===== src/rtl/cpu_pkg.sv =====
// Shared CPU constants and the memory dump FSM state type.
// Imported by the memory read-back logic that sits beside the CPU memory.
package cpu_pkg;

   localparam int unsigned CPU_DATA_W    = 8;
   localparam int unsigned CPU_ADDR_W    = 5;
   localparam int unsigned CPU_MEM_DEPTH = 32;

   typedef enum logic [2:0] {
      StIdle,
      StRead,
      StWait,
      StSend,
      StFin
   } dump_state_e;

endpackage


===== src/rtl/mem_dump_streamer.sv =====
// Streams a window of the halted CPU's memory out over a valid/ready byte interface.
// One synchronous memory read per byte: READ issues it, WAIT captures it, SEND offers it.
module mem_dump_streamer
   import cpu_pkg::*;
#(
   parameter int unsigned DATA_W = CPU_DATA_W,
   parameter int unsigned ADDR_W = CPU_ADDR_W,
   parameter int unsigned DEPTH  = CPU_MEM_DEPTH
) (
   input  logic              clock,
   input  logic              reset,
   input  logic              start,
   input  logic              halted,
   input  logic [ADDR_W-1:0] base_addr,
   input  logic [ADDR_W:0]   length,
   output logic              mem_rd_en,
   output logic [ADDR_W-1:0] mem_addr,
   input  logic [DATA_W-1:0] mem_rdata,
   output logic [DATA_W-1:0] out_data,
   output logic              out_valid,
   input  logic              out_ready,
   output logic              out_last,
   output logic              busy,
   output logic              done,
   output logic              abort
);

   localparam logic [ADDR_W:0]   LEN_MAX   = (ADDR_W + 1)'(DEPTH);
   localparam logic [ADDR_W:0]   REM_ONE   = {{ADDR_W{1'b0}}, 1'b1};
   localparam logic [ADDR_W-1:0] ADDR_ONE  = {{(ADDR_W - 1){1'b0}}, 1'b1};
   localparam logic [ADDR_W-1:0] ADDR_LAST = ADDR_W'(DEPTH - 1);

   dump_state_e       state_q, state_d;
   logic [ADDR_W-1:0] cur_q, cur_d;
   logic [ADDR_W:0]   rem_q, rem_d;
   logic [DATA_W-1:0] data_q, data_d;
   logic              abort_q, abort_d;

   always_ff @(posedge clock or negedge reset) begin
      if (!reset) begin
         state_q <= StIdle;
         cur_q   <= '0;
         rem_q   <= '0;
         data_q  <= '0;
         abort_q <= 1'b0;
      end else begin
         state_q <= state_d;
         cur_q   <= cur_d;
         rem_q   <= rem_d;
         data_q  <= data_d;
         abort_q <= abort_d;
      end
   end

   always_comb begin
      state_d = state_q;
      cur_d   = cur_q;
      rem_d   = rem_q;
      data_d  = data_q;
      abort_d = 1'b0;
      unique case (state_q)
         StIdle: begin
            if (start && halted) begin
               if (length == '0) begin
                  state_d = StFin;
               end else begin
                  cur_d   = base_addr;
                  // Out-of-range lengths dump the whole memory once.
                  rem_d   = (length > LEN_MAX) ? LEN_MAX : length;
                  state_d = StRead;
               end
            end
         end
         StRead: begin
            if (!halted) begin
               state_d = StIdle;
               abort_d = 1'b1;
            end else begin
               state_d = StWait;
            end
         end
         StWait: begin
            if (!halted) begin
               state_d = StIdle;
               abort_d = 1'b1;
            end else begin
               data_d  = mem_rdata;
               state_d = StSend;
            end
         end
         StSend: begin
            // A falling halt wins over a same-cycle handshake; that byte is dropped.
            if (!halted) begin
               state_d = StIdle;
               abort_d = 1'b1;
            end else if (out_ready) begin
               rem_d   = rem_q - REM_ONE;
               cur_d   = (cur_q == ADDR_LAST) ? '0 : cur_q + ADDR_ONE;
               state_d = (rem_q == REM_ONE) ? StFin : StRead;
            end
         end
         StFin: begin
            state_d = StIdle;
         end
         default: begin
            state_d = StIdle;
         end
      endcase
   end

   always_comb begin
      mem_rd_en = (state_q == StRead);
      mem_addr  = mem_rd_en ? cur_q : '0;
      out_valid = (state_q == StSend);
      out_data  = out_valid ? data_q : '0;
      out_last  = out_valid && (rem_q == REM_ONE);
      busy      = (state_q != StIdle);
      done      = (state_q == StFin);
      abort     = abort_q;
   end

endmodule


===== config.mk =====
export PLATFORM = ihp-sg13g2
export DESIGN_NAME = mem_dump_streamer
export DESIGN_NICKNAME = d
export VERILOG_FILES = /design/src/rtl/cpu_pkg.sv /design/src/rtl/mem_dump_streamer.sv
export SDC_FILE = /design/constraint.sdc
export NUM_CORES = 1
export LEC_CHECK = 0
export ABC_AREA = 1
export BUFFER_PORTS_ARGS = -buffer_cell sg13g2_buf_4
export CORE_MARGIN = 20
export CORE_UTILIZATION = 50
export CTS_CLUSTER_DIAMETER = 30
export CTS_CLUSTER_SIZE = 8
export DETAILED_ROUTE_END_ITERATION = 8
export HOLD_SLACK_MARGIN = 0.1
export PLACE_DENSITY = 0.88
export SYNTH_ARGS = -nofsm -noshare
export SYNTH_HDL_FRONTEND = slang
export SYNTH_SLANG_ARGS = --single-unit

===== constraint.sdc =====
create_clock -name clock -period 1.4 [get_ports clock]
set_input_delay 0.28 -clock clock [delete_from_list [all_inputs] [get_ports clock]]
set_output_delay 0.28 -clock clock [all_outputs]
set_load 0.005 [all_outputs]

* After elaboration in Yosys (flattened, before gate mapping)
Index checks and enable logic that the tools add are counted.
Storage, ports and cells: flip-flop bits (word level) 23, input bits 24, word-level logic and storage cells 53
Cells by class: add/sub/neg operators 2, $lt $le $gt $ge 1, eq/ne operators 11, multiplexer cells 24, reduce and logical (&&, ||, !) cells 10
Operator list (count):
- $mux W5 | 6
- $mux W6 | 5
- $mux W3 | 5
- $pmux W3 S4 | 1
- $pmux W6 S2 | 1
- $pmux W5 S2 | 1
- $mux W8 | 1
- $eq A3 B2 Y1 const B | 2
- $eq A6 B1 Y1 const B | 1
- $gt A6 B6 Y1 const B | 1
- $logic_not A6 Y1 | 1
- $ne A2 B2 Y1 const B | 3
- $sub A6 B1 Y6 const B | 1
- $add A5 B1 Y5 const B | 1
- $eq A5 B5 Y1 const B | 1
- $reduce_and A5 Y1 | 1
- $mux W2 | 2
- $reduce_and A2 Y1 | 2
- $eq A3 B1 Y1 const B | 1
- $eq A3 B3 Y1 const B | 1
- $logic_not A3 Y1 | 1
- $ne A3 B2 Y1 const B | 1
- $reduce_bool A3 Y1 | 1
- $reduce_or A3 Y1 | 1
- 4 further kinds | 6

* Depth between registers and ports, before layout
Gate-level depths: netlist (run 1).
depth in word-level cells 5, gate-level depth with buffers 9, mapped depth without buffers 8

* Worst setup path before layout (run 1)
No wires, ideal clock.
path type register to register, start point reg state_q[1], end point reg cur_q[0], library setup time 0.116 ns, arrival 0.867 ns, required time 1.284 ns, path slack 0.417 ns, stages on the path, launching flop included 8, cell sequence dfrbpq_1 -> nand3_1 -> buf_4 -> o21ai_1 -> nand2b_2 -> buf_8 -> nand2_2 -> nand2_1
On the way: cells in the longest elaborated chain, start to end 3, elaborated cells between the ends (all ways) 9, those cells by class eq/ne: 5; mux: 1; reduce/logical: 3
RTL lines:
- from (decl) | RTL line mem_dump_streamer.sv:33 | dump_state_e state_q, state_d;
- from (signal assigned) | RTL line mem_dump_streamer.sv:41 | state_q <= StIdle;
- from (signal assigned) | RTL line mem_dump_streamer.sv:47 | state_q <= state_d;
- $eq A3 B2 Y1 or $logic_not A3 Y1 (tied branches) | RTL line mem_dump_streamer.sv:61 | unique case (state_q)
- $ne A2 B1 Y1 (no source line) (tied with other cells)
- $reduce_and A5 Y1 (no source line)
- to (signal assigned) | RTL line mem_dump_streamer.sv:48 | cur_q <= cur_d;
- to (decl) | RTL line mem_dump_streamer.sv:34 | logic [ADDR_W-1:0] cur_q, cur_d;
Parallel ways exist; a longest one is shown, timed or not. A chain may end at the register's enable or synchronous reset.

* Worst setup path after layout (run 1)
start point reg state_q[2], end point out out_data[2]
On the way: cells in the longest elaborated chain, start to end 2
RTL lines:
- $eq A3 B2 Y1 | RTL line mem_dump_streamer.sv:114 | out_valid = (state_q == StSend);
- $mux W8 | RTL line mem_dump_streamer.sv:115 | out_data = out_valid ? data_q : '0;
- to (decl) | RTL line mem_dump_streamer.sv:19 | output logic [DATA_W-1:0] out_data,
Every way passes these cells.

==> results of run 1 <==
## state kept, by name, indices dropped and copies added, names as in the netlist
signal and cells:
state_q 3, rem_q 6, abort 1, cur_q 5
data_q 8
## per-layer routing
layer | up-vias | wire length (um) | track usage
Metal5 | - | 0 | 0
Metal4 | 0 | 73 | 0
Metal3 | 14 | 1942 | 0.08382
Metal2 | 566 | 2892 | 0.1639
Metal1 | 697 | - | -
## cell usage in the layout (no fill, tap or decap)
| master | count |
|---|---|
| buf_2 | 2 |
| nand2_1 | 52 |
| nor2b_1 | 10 |
| inv_2 | 1 |
| nor2_1 | 19 |
| nand2_2 | 10 |
| nand2b_2 | 1 |
| buf_1 | 8 |
| nand3_1 | 13 |
| dfrbpq_1 | 21 |
| inv_4 | 1 |
| a21oi_1 | 1 |
| inv_1 | 15 |
| nor2b_2 | 1 |
| o21ai_1 | 11 |
| nand2b_1 | 2 |
| mux2_1 | 8 |
| dfrbpq_2 | 2 |
| buf_4 | 48 |
| nor3_2 | 2 |
| nor3_1 | 3 |
| nor2_2 | 1 |
| xnor2_1 | 2 |
| nand4_1 | 1 |
## synthesized netlist by cell type
master,instances,share of area
nand2_1,52,0.15
dfrbpq_1,23,0.44
nor2_1,20,0.057
inv_1,15,0.032
nand3_1,13,0.046
o21ai_1,11,0.039
nand2_2,10,0.043
nor2b_1,10,0.036
mux2_1,8,0.057
buf_4,3,0.017
nor3_1,3,0.011
buf_1,2,0.0057
nand2b_1,2,0.0071
nor3_2,2,0.013
xnor2_1,2,0.011
a21oi_1,1,0.0036
buf_8,1,0.0093
inv_4,1,0.0043
nand2b_2,1,0.0057
nand4_1,1,0.0043
nor2b_2,1,0.0050
## worst min path at each step
stage	startpoint	end	slack, ns	cells past startpoint
floorplan	cur_q[2]	cur_q[2]	0.28	2
global placement	cur_q[4]	cur_q[4]	0.30	2
detailed placement	cur_q[4]	cur_q[4]	0.30	2
CTS	halted	abort	0.24	2
global route	halted	abort	0.24	2
finish	halted	abort	0.25	2
## critical path, stage by stage (launching register included)
cell	delay, ns
dfrbpq_1	0.23
inv_4	0.04
nand3_1	0.09
buf_1	0.14
buf_2	0.13
nor2b_1	0.09
buf_4	0.11
## power by group through the flow
stage | logic [mW] | registers (mW) | clock network [mW]
after detailed placement | 1.08 | 1.47 | 0
after floorplan | 0.788 | 1.43 | 0
after global placement | 1.07 | 1.47 | 0
after global routing | 1.23 | 1.49 | 0.295
after CTS | 1.09 | 1.46 | 0.273
final | 1.09 | 1.47 | 0.267
## through the flow
stage / instance area [um^2] / total power [mW] / worst slack [ns] / instances / utilization
finish: 3246 / 2.827 / 0.09724 / 235 / 0.6715
CTS: 3235 / 2.828 / 0.05388 / 235 / 0.6693
detailed placement: 3150 / 2.557 / 0.1333 / 228 / 0.6517
floorplan: 2540 / 2.217 / 0.4172 / 182 / -
global placement: 3150 / 2.531 / 0.1712 / 228 / 0.6517
global route: 3246 / 3.021 / 0.009935 / 235 / 0.6715
## cell families (layout without fill, tap and decap cells)
family	count (synthesis)	count (layout)	synth area share
muxes	8	8	0.05714
DFF	23	23	0.4436
buffers and inverters	22	75	0.06857
xor gates and xnor gates	2	2	0.01143
and+or+nand+nor	115	115	0.3764
AOI/OAI and AO/OA	12	12	0.04286
## layout make-up
class	count	area, um^2	share of cell area
inverter	16	94.35	0.02907
sequential	23	1130	0.3482
timing repair buffer	53	700.4	0.2158
clock inverter	1	5.443	0.001677
multi-input combinational	137	1243	0.3829
clock buffer	5	72.58	0.02236
## timing repair
item,in CTS,in global routing
gates resized for setup,0,5
setup buffers,1,0
endpoints found under the setup margin,8,13
pin swaps,1,0
==> results.sh, run 1 <==
export IMPL_setup_viol=0
export IMPL_row_count=18
export IMPL_worstSetupStartpoint="state_q[2]"
export IMPL_hpwl_um=4090
export IMPL_routedWlPerCell_um=20.89
export IMPL_maxSlewHeadroom=0.8845
export IMPL_fillers=253
export IMPL_p_per_area_nw_per_um2=870.9
export IMPL_grt_max_degree=9
export IMPL_ctsHoldBuffers=0
export IMPL_rsz0062_at_grt="no"
export IMPL_p_switching_uw=827.5
export IMPL_die_x_um=111.3
export IMPL_critPathRequiredTime_ns=1.12
export IMPL_io_pins=43
export IMPL_p_clk_frac=0.094
export IMPL_p_sw_frac=0.2927
export IMPL_worst_pin_slew_ns=0.2896
export IMPL_final_min_clock_period_ns=1.303
export IMPL_core_area_um2=4834
export IMPL_seqPwrFrac=0.520
export IMPL_vias=1277
export IMPL_nWellTaps=0
export IMPL_initial_core_util=0.5255
export IMPL_synth_cell_type_count=21
export IMPL_clkSinkCount=23
export IMPL_crit_end="out_data[2]"
export IMPL_rr_worst_depth=9
export IMPL_start_kind="flop"
export IMPL_cts_buffers=5
export IMPL_peakVddDrop_mv=5.618
export IMPL_r2r_end="cur_q[4]"
export IMPL_syn_area_per_cell_um2=13.96
export IMPL_yosysWarnings=1
export IMPL_antenna_found_initial=0
export IMPL_power_frac_comb=0.385
export IMPL_grt_pass1_wl_um=8020
export IMPL_htreeDepth=2
export IMPL_fmax_mhz=767.6
export IMPL_reg2reg_setup_slack_ns=0.16
export IMPL_finClkSkew_ns=0.002817
export IMPL_synth_seq_cells=23
export IMPL_maxCapViolCount=0
export IMPL_track_usage=0.05923
export IMPL_netlist_instances=182
export IMPL_die_h_um=111.3
export IMPL_die_area_um2=12380
export IMPL_area_growth_pct=27.79
export IMPL_yosysSeqAreaShare=0.4436
export IMPL_gp_congestion=0.5030
export IMPL_insertion_delay_ns=0.19
export IMPL_fanout_violations=0
export IMPL_final_hold_viol_count=0
export IMPL_cts_tree="built"
export IMPL_cts_buffer_depth=2
export IMPL_finalSetupTns_ns=0
export IMPL_fin_nets=260
export IMPL_syn_area_um2=2540
export IMPL_drt_wl_total_um=4908
export IMPL_grt_pass1_vias=1336
export IMPL_holdWs_ns=0.2453
export IMPL_syn_nets=206
export IMPL_maxSlewViolCount=0
export IMPL_port_buffer_count=42
export IMPL_criticalPathCategory="flop to primary output"
export IMPL_status="complete, no violations"
export IMPL_drt_initial_drc_count=66
export IMPL_hold_path_class="input port to flop"
export IMPL_critPathMaxFanout=8
export IMPL_min_period_over_period=0.9305
export IMPL_drcViolationCount=0
export IMPL_routed_via_density=5.434
export IMPL_worst_endpoint_arrival_ns=1.02
export IMPL_root_buffer="buf_4"
export IMPL_clkTransAtPathRegs_ns=0.04
export IMPL_drive_gt1_frac=0.2936
export IMPL_p_leak_nw=120.8
export IMPL_rr_startpoint="state_q[2]"
export IMPL_p_int_mw=1.999
export IMPL_dr_pass1_iters=4
export IMPL_diodes=0
export IMPL_antenna_left=0
export IMPL_grt_ovfl_total=0
export IMPL_cp_end_kind="primary output"
No activity file was read; power rests on OpenSTA's default activity.
==> run 2, diff against run 1 <==
ABC_AREA = unset   (was 1)
REMOVE_ABC_BUFFERS = 1   (was unset)
clock period = 1.5 ns   (was 1.4 ns; I/O delays follow)
==> results.sh, run 2 <==
export IMPL_p_leak_nw=125.5
export IMPL_clkTransAtPathRegs_ns=0.05
export IMPL_nWellTaps=0
export IMPL_yosysMostFrequentCell="dfrbpq_1"
export IMPL_multi_input_area_um2=1261
export IMPL_gp_congestion=0.5564
export IMPL_track_usage=0.06908
export IMPL_final_hold_viol_count=0
export IMPL_cp_end_kind="primary output"
export IMPL_dr_pass1_iters=4
export IMPL_clkSinkCount=23
export IMPL_root_buffer="buf_4"
export IMPL_cts_tree="built"
export IMPL_synth_ff_type="dfrbpq_1"
export IMPL_p_switching_uw=471.1
export IMPL_setup_viol=0
export IMPL_finish_utilization=0.6689
export IMPL_maxCapViolCount=0
export IMPL_drive_gt1_frac=0.2511
export IMPL_start_kind="flop"
export IMPL_synth_area_leaders="dfrbpq_1, a21oi_1, and2_1, mux2_1, o21ai_1"
export IMPL_diodes=0
export IMPL_die_x_um=111.6
export IMPL_criticalPathCategory="flop to primary output"
export IMPL_cts_buffers=5
export IMPL_antenna_left=0
export IMPL_p_int_mw=1.497
export IMPL_synth_seq_cells=23
export IMPL_drt_wl_total_um=5880
export IMPL_netlist_instances=167
export IMPL_initial_core_util=0.5304
export IMPL_finalSetupTns_ns=0
export IMPL_top_regs="data_q: 8 flops, rem_q: 6 flops, cur_q: 5 flops"
export IMPL_maxSlewViolCount=0
export IMPL_layout_commonest_cell="buf_4"
export IMPL_drcViolationCount=0
export IMPL_largest_register_ff_count=8
export IMPL_hpwl_um=4811
export IMPL_regMostFlops="data_q"
export IMPL_core_area_um2=4834
export IMPL_cts_setup_buffers=0
export IMPL_vias=1401
export IMPL_grt_max_degree=9
export IMPL_finClkSkew_ns=0.004323
export IMPL_fmax_mhz=721.6
export IMPL_yosysTopAreaCell="dfrbpq_1"
export IMPL_final_min_clock_period_ns=1.386
export IMPL_antenna_found_initial=0
export IMPL_yosysWarnings=1
export IMPL_power_frac_comb=0.233
export IMPL_insertion_delay_ns=0.19
export IMPL_critPathMaxFanout=8
export IMPL_min_period_over_period=0.9238
export IMPL_dp_cells=213
export IMPL_p_sw_frac=0.2394
export IMPL_syn_area_um2=2564
export IMPL_grt_pass1_vias=1414
export IMPL_placed_cell_area_um2=3153
export IMPL_syn_area_per_cell_um2=15.35
export IMPL_fillers=238
export IMPL_status="complete, no violations"
export IMPL_regArea_um2=1127
export IMPL_reg2reg_setup_slack_ns=0.13
export IMPL_netlist_area_leader_share=0.4395
export IMPL_fanout_violations=0
export IMPL_htreeDepth=2
export IMPL_seqPwrFrac=0.635
export IMPL_cts_resized=0
export IMPL_io_pins=43
export IMPL_hold_path_class="input port to flop"
export IMPL_die_h_um=111.6
export IMPL_maxSlewHeadroom=0.8520
export IMPL_holdWs_ns=0.2721
export IMPL_grt_pass1_wl_um=9360
export IMPL_die_area_um2=12460
export IMPL_area_growth_pct=26.11
export IMPL_port_buffer_count=42
export IMPL_worst_pin_slew_ns=0.3712
export IMPL_p_per_area_nw_per_um2=608.6
export IMPL_p_clk_frac=0.133
export IMPL_most_common_layout_cells="buf_4, dfrbpq_1, and2_1, a21oi_1, o21ai_1"
export IMPL_yosysSeqAreaShare=0.4395
export IMPL_routedWlPerCell_um=26.85
export IMPL_critPathRequiredTime_ns=1.20
export IMPL_fin_nets=244
export IMPL_row_count=18
export IMPL_worst_endpoint_arrival_ns=1.09
export IMPL_synthTopCellsByCount="dfrbpq_1, a21oi_1, and2_1, o21ai_1, inv_1"
export IMPL_grt_ovfl_total=0
export IMPL_peakVddDrop_mv=6.378
export IMPL_final_area_um2=3233
export IMPL_drt_initial_drc_count=175
export IMPL_routed_via_density=6.397
export IMPL_rsz0062_at_grt="no"
export IMPL_cts_buffer_depth=2
export IMPL_ctsHoldBuffers=0
export IMPL_fin_cells=219
export IMPL_synth_cell_type_count=29
[run 2: worst paths after layout]
kind,start,end,cells past startpoint
worst max-delay path,state_q[0],out_data[2],5
min in group asynchronous,reset,data_q[0],1
worst min-delay path,out_ready,state_q[1],2
worst min register to register,cur_q[4],cur_q[4],2
max in group asynchronous,reset,data_q[6],2
worst max register to register,state_q[0],rem_q[0],6
[run 2: logic make-up (layout without fill, tap and decap cells)]
kind of cell           after synthesis  after routing  share of synthesized area
buffers and inverters               20             72                    0.06865
AND/OR/NAND/NOR                     69             69                     0.2520
AO/OA/AOI/OAI                       47             47                     0.1832
flip-flops                          23             23                     0.4395
multiplexers                         8              8                    0.05662
[run 2: per-layer routing]
metal,vias up,global-route usage,wire length (um)
Metal2,625,0.1876,3018
Metal4,0,0.001564,358
Metal5,-,0,0
Metal3,74,0.09919,2502
Metal1,702,-,-
[run 2: critical path: stages, from the launching register on]
cell and delay, ns:
dfrbpq_1 0.26, nand3b_1 0.19, inv_2 0.09, buf_1 0.14, and2_1 0.12, buf_4 0.09
[run 2: area by class of cell]
| cell class | instances | area share |
|---|---|---|
| multi-input cells | 124 | 0.3900 |
| inverters | 13 | 0.02413 |
| repair buffers | 53 | 0.2132 |
| clock buffers | 5 | 0.02245 |
| flip-flops and latches | 23 | 0.3485 |
| clock inverters | 1 | 0.001684 |
[run 2: through the flow]
stage	setup slack, ns	power, mW
floorplan	-0.005490	1.495
global placement	0.2756	1.680
detailed placement	0.2071	1.711
CTS	0.07608	1.970
global route	0.001140	2.063
finish	0.1143	1.968
[run 2: power by group through the flow]
stage	clock [mW]	sequential (mW)	combinational (mW)
floorplan	0	1.22	0.280
global placement	0	1.25	0.434
detailed placement	0	1.25	0.458
CTS	0.263	1.25	0.458
global route	0.290	1.27	0.506
finish	0.261	1.25	0.458
==> run 3, diff against run 2 <==
CORE_UTILIZATION = 40   (was 50)
PLACE_DENSITY = 0.77   (was 0.88)
clock period = 1.1 ns   (was 1.5 ns; I/O delays follow)
==> results.sh, run 3 (same netlist as run 2, synthesis figures left out) <==
export IMPL_ctsHoldBuffers=0
export IMPL_nWellTaps=0
export IMPL_area_growth_pct=51.80
export IMPL_metal2_length_um=3906
export IMPL_start_kind="flop"
export IMPL_clkSinkCount=23
export IMPL_antenna_left=0
export IMPL_finClkSkew_ns=0.005424
export IMPL_io_pins=43
export IMPL_wl_metal4_um=231
export IMPL_grt_max_degree=9
export IMPL_r2r_end="state_q[2]"
export IMPL_insertion_delay_ns=0.19
export IMPL_crit_end="out_last"
export IMPL_rsz0062_at_grt="yes"
export IMPL_grt_pass1_wl_um=9417
export IMPL_routedWlPerCell_um=25.56
export IMPL_final_hold_viol_count=0
export IMPL_worstSetupStartpoint="rem_q[3]"
export IMPL_holdWs_ns=0.1891
export IMPL_placed_cell_area_um2=3322
export IMPL_fmax_mhz=852.7
export IMPL_htreeDepth=2
export IMPL_die_h_um=120.1
export IMPL_maxSlewViolCount=0
export IMPL_peakVddDrop_mv=5.776
export IMPL_drcViolationCount=0
export IMPL_p_per_area_nw_per_um2=749.7
export IMPL_maxCapViolCount=0
export IMPL_routed_via_density=5.871
export IMPL_rr_worst_depth=9
export IMPL_finalSetupTns_ns=-0.2712
export IMPL_power_total_mw=2.918
export IMPL_final_area_um2=3892
export IMPL_setup_viol=14
export IMPL_largest_register_ff_count=8
export IMPL_cp_end_kind="primary output"
export IMPL_port_buffer_count=42
export IMPL_critPathRequiredTime_ns=0.88
export IMPL_hold_path_class="input port to flop"
export IMPL_regMostFlops="data_q"
export IMPL_critPathMaxFanout=2
export IMPL_initial_core_util=0.4256
export IMPL_clkTransAtPathRegs_ns=0.05
export IMPL_fanout_violations=0
export IMPL_min_period_over_period=1.066
export IMPL_diodes=0
export IMPL_gp_congestion=0.4834
export IMPL_root_buffer="buf_4"
export IMPL_row_count=20
export IMPL_track_usage=0.06039
export IMPL_die_area_um2=14410
export IMPL_dr_pass1_iters=4
export IMPL_violations="negative setup slack"
export IMPL_cts_buffer_depth=2
export IMPL_drt_initial_drc_count=102
export IMPL_p_leak_nw=169.0
export IMPL_worst_endpoint_arrival_ns=0.95
export IMPL_fillers=297
export IMPL_drive_gt1_frac=0.3674
export IMPL_setup_slack_ns=-0.07272
export IMPL_holdPathStages=2
export IMPL_reg2reg_setup_slack_ns=-0.06
export IMPL_vias=1550
export IMPL_dp_slack_ns=-0.08233
export IMPL_grt_ovfl_total=0
export IMPL_status="finished with violations"
export IMPL_layout_commonest_cell="buf_4"
export IMPL_most_common_layout_cells="buf_4, buf_1, dfrbpq_1"
export IMPL_core_area_um2=6024
export IMPL_top_regs="data_q: 8 flops, rem_q: 6 flops, cur_q: 5 flops"
export IMPL_criticalPathCategory="flop to primary output"
export IMPL_maxSlewHeadroom=0.9077
export IMPL_hpwl_um=4678
export IMPL_cts_tree="built"
export IMPL_grt_pass1_vias=1495
export IMPL_antenna_found_initial=0
export IMPL_wl_metal3_um=2610
export IMPL_final_min_clock_period_ns=1.173
export IMPL_die_x_um=120.1
export IMPL_cts_buffers=5
export IMPL_rr_startpoint="rem_q[3]"
export IMPL_worst_pin_slew_ns=0.2314
export IMPL_drt_wl_total_um=6748
export IMPL_fin_nets=289
run 3: cell types whose count changed in the layout (fill, tap and decap cells not counted), moves of 6 or more:
| cell | before | now |
|---|---|---|
| a21oi_1 | 18 | 12 |
| a21oi_2 | 2 | 8 |
| buf_1 | 11 | 36 |
| buf_2 | 0 | 9 |
| buf_8 | 0 | 11 |
run 3: per-stage QoR:
stage | instances | util
floorplan | 160 | -
global placement | 230 | 0.5515
detailed placement | 230 | 0.5515
CTS | 245 | 0.5901
global route | 264 | 0.6461
finish | 264 | 0.6461
run 3: worst min-delay path by stage:
stage / slack (ns) / endpoint / from
final: 0.19 / state_q[1] / out_ready
after global routing: 0.19 / state_q[1] / out_ready
after CTS: 0.18 / state_q[1] / out_ready
after detailed placement: 0.30 / cur_q[4] / cur_q[4]
after global placement: 0.30 / cur_q[4] / cur_q[4]
after floorplan: 0.27 / cur_q[4] / cur_q[4]
run 3: layout make-up:
class / instances / area (um^2) / share of cell area
clock buffer: 5 / 72.58 / 0.01865
timing repair buffer: 98 / 1243 / 0.3193
inverter: 13 / 81.65 / 0.02098
clock inverter: 1 / 5.443 / 0.001399
multi-input combinational: 124 / 1354 / 0.3478
sequential: 23 / 1136 / 0.2918
run 3: worst max-delay path, cell delays in order (launching register included):
cell	delay, ns
dfrbpq_2	0.20
nor4_2	0.16
nand3b_1	0.16
nor2_2	0.08
buf_2	0.10
buf_8	0.07
run 3: report_power, final:
group	internal, mW	switching (mW)	total [mW]
clock	0.170	0.187	0.357
sequential	1.55	0.153	1.70
combinational	0.477	0.384	0.861
run 3: routing by layer:
metal   share of wire  vias up  global-route usage
Metal5              0        -                   0
Metal2           0.58      707              0.1661
Metal3           0.39       48             0.08596
Metal4          0.034        0                   0
Metal1              -      795                   -
run 3: repair_timing:
action	in CTS	in global routing
resized for setup	18	27
hold endpoints to repair	0	0
pin swaps	6	20
setup endpoints to repair	15	23
setup buffers	9	19
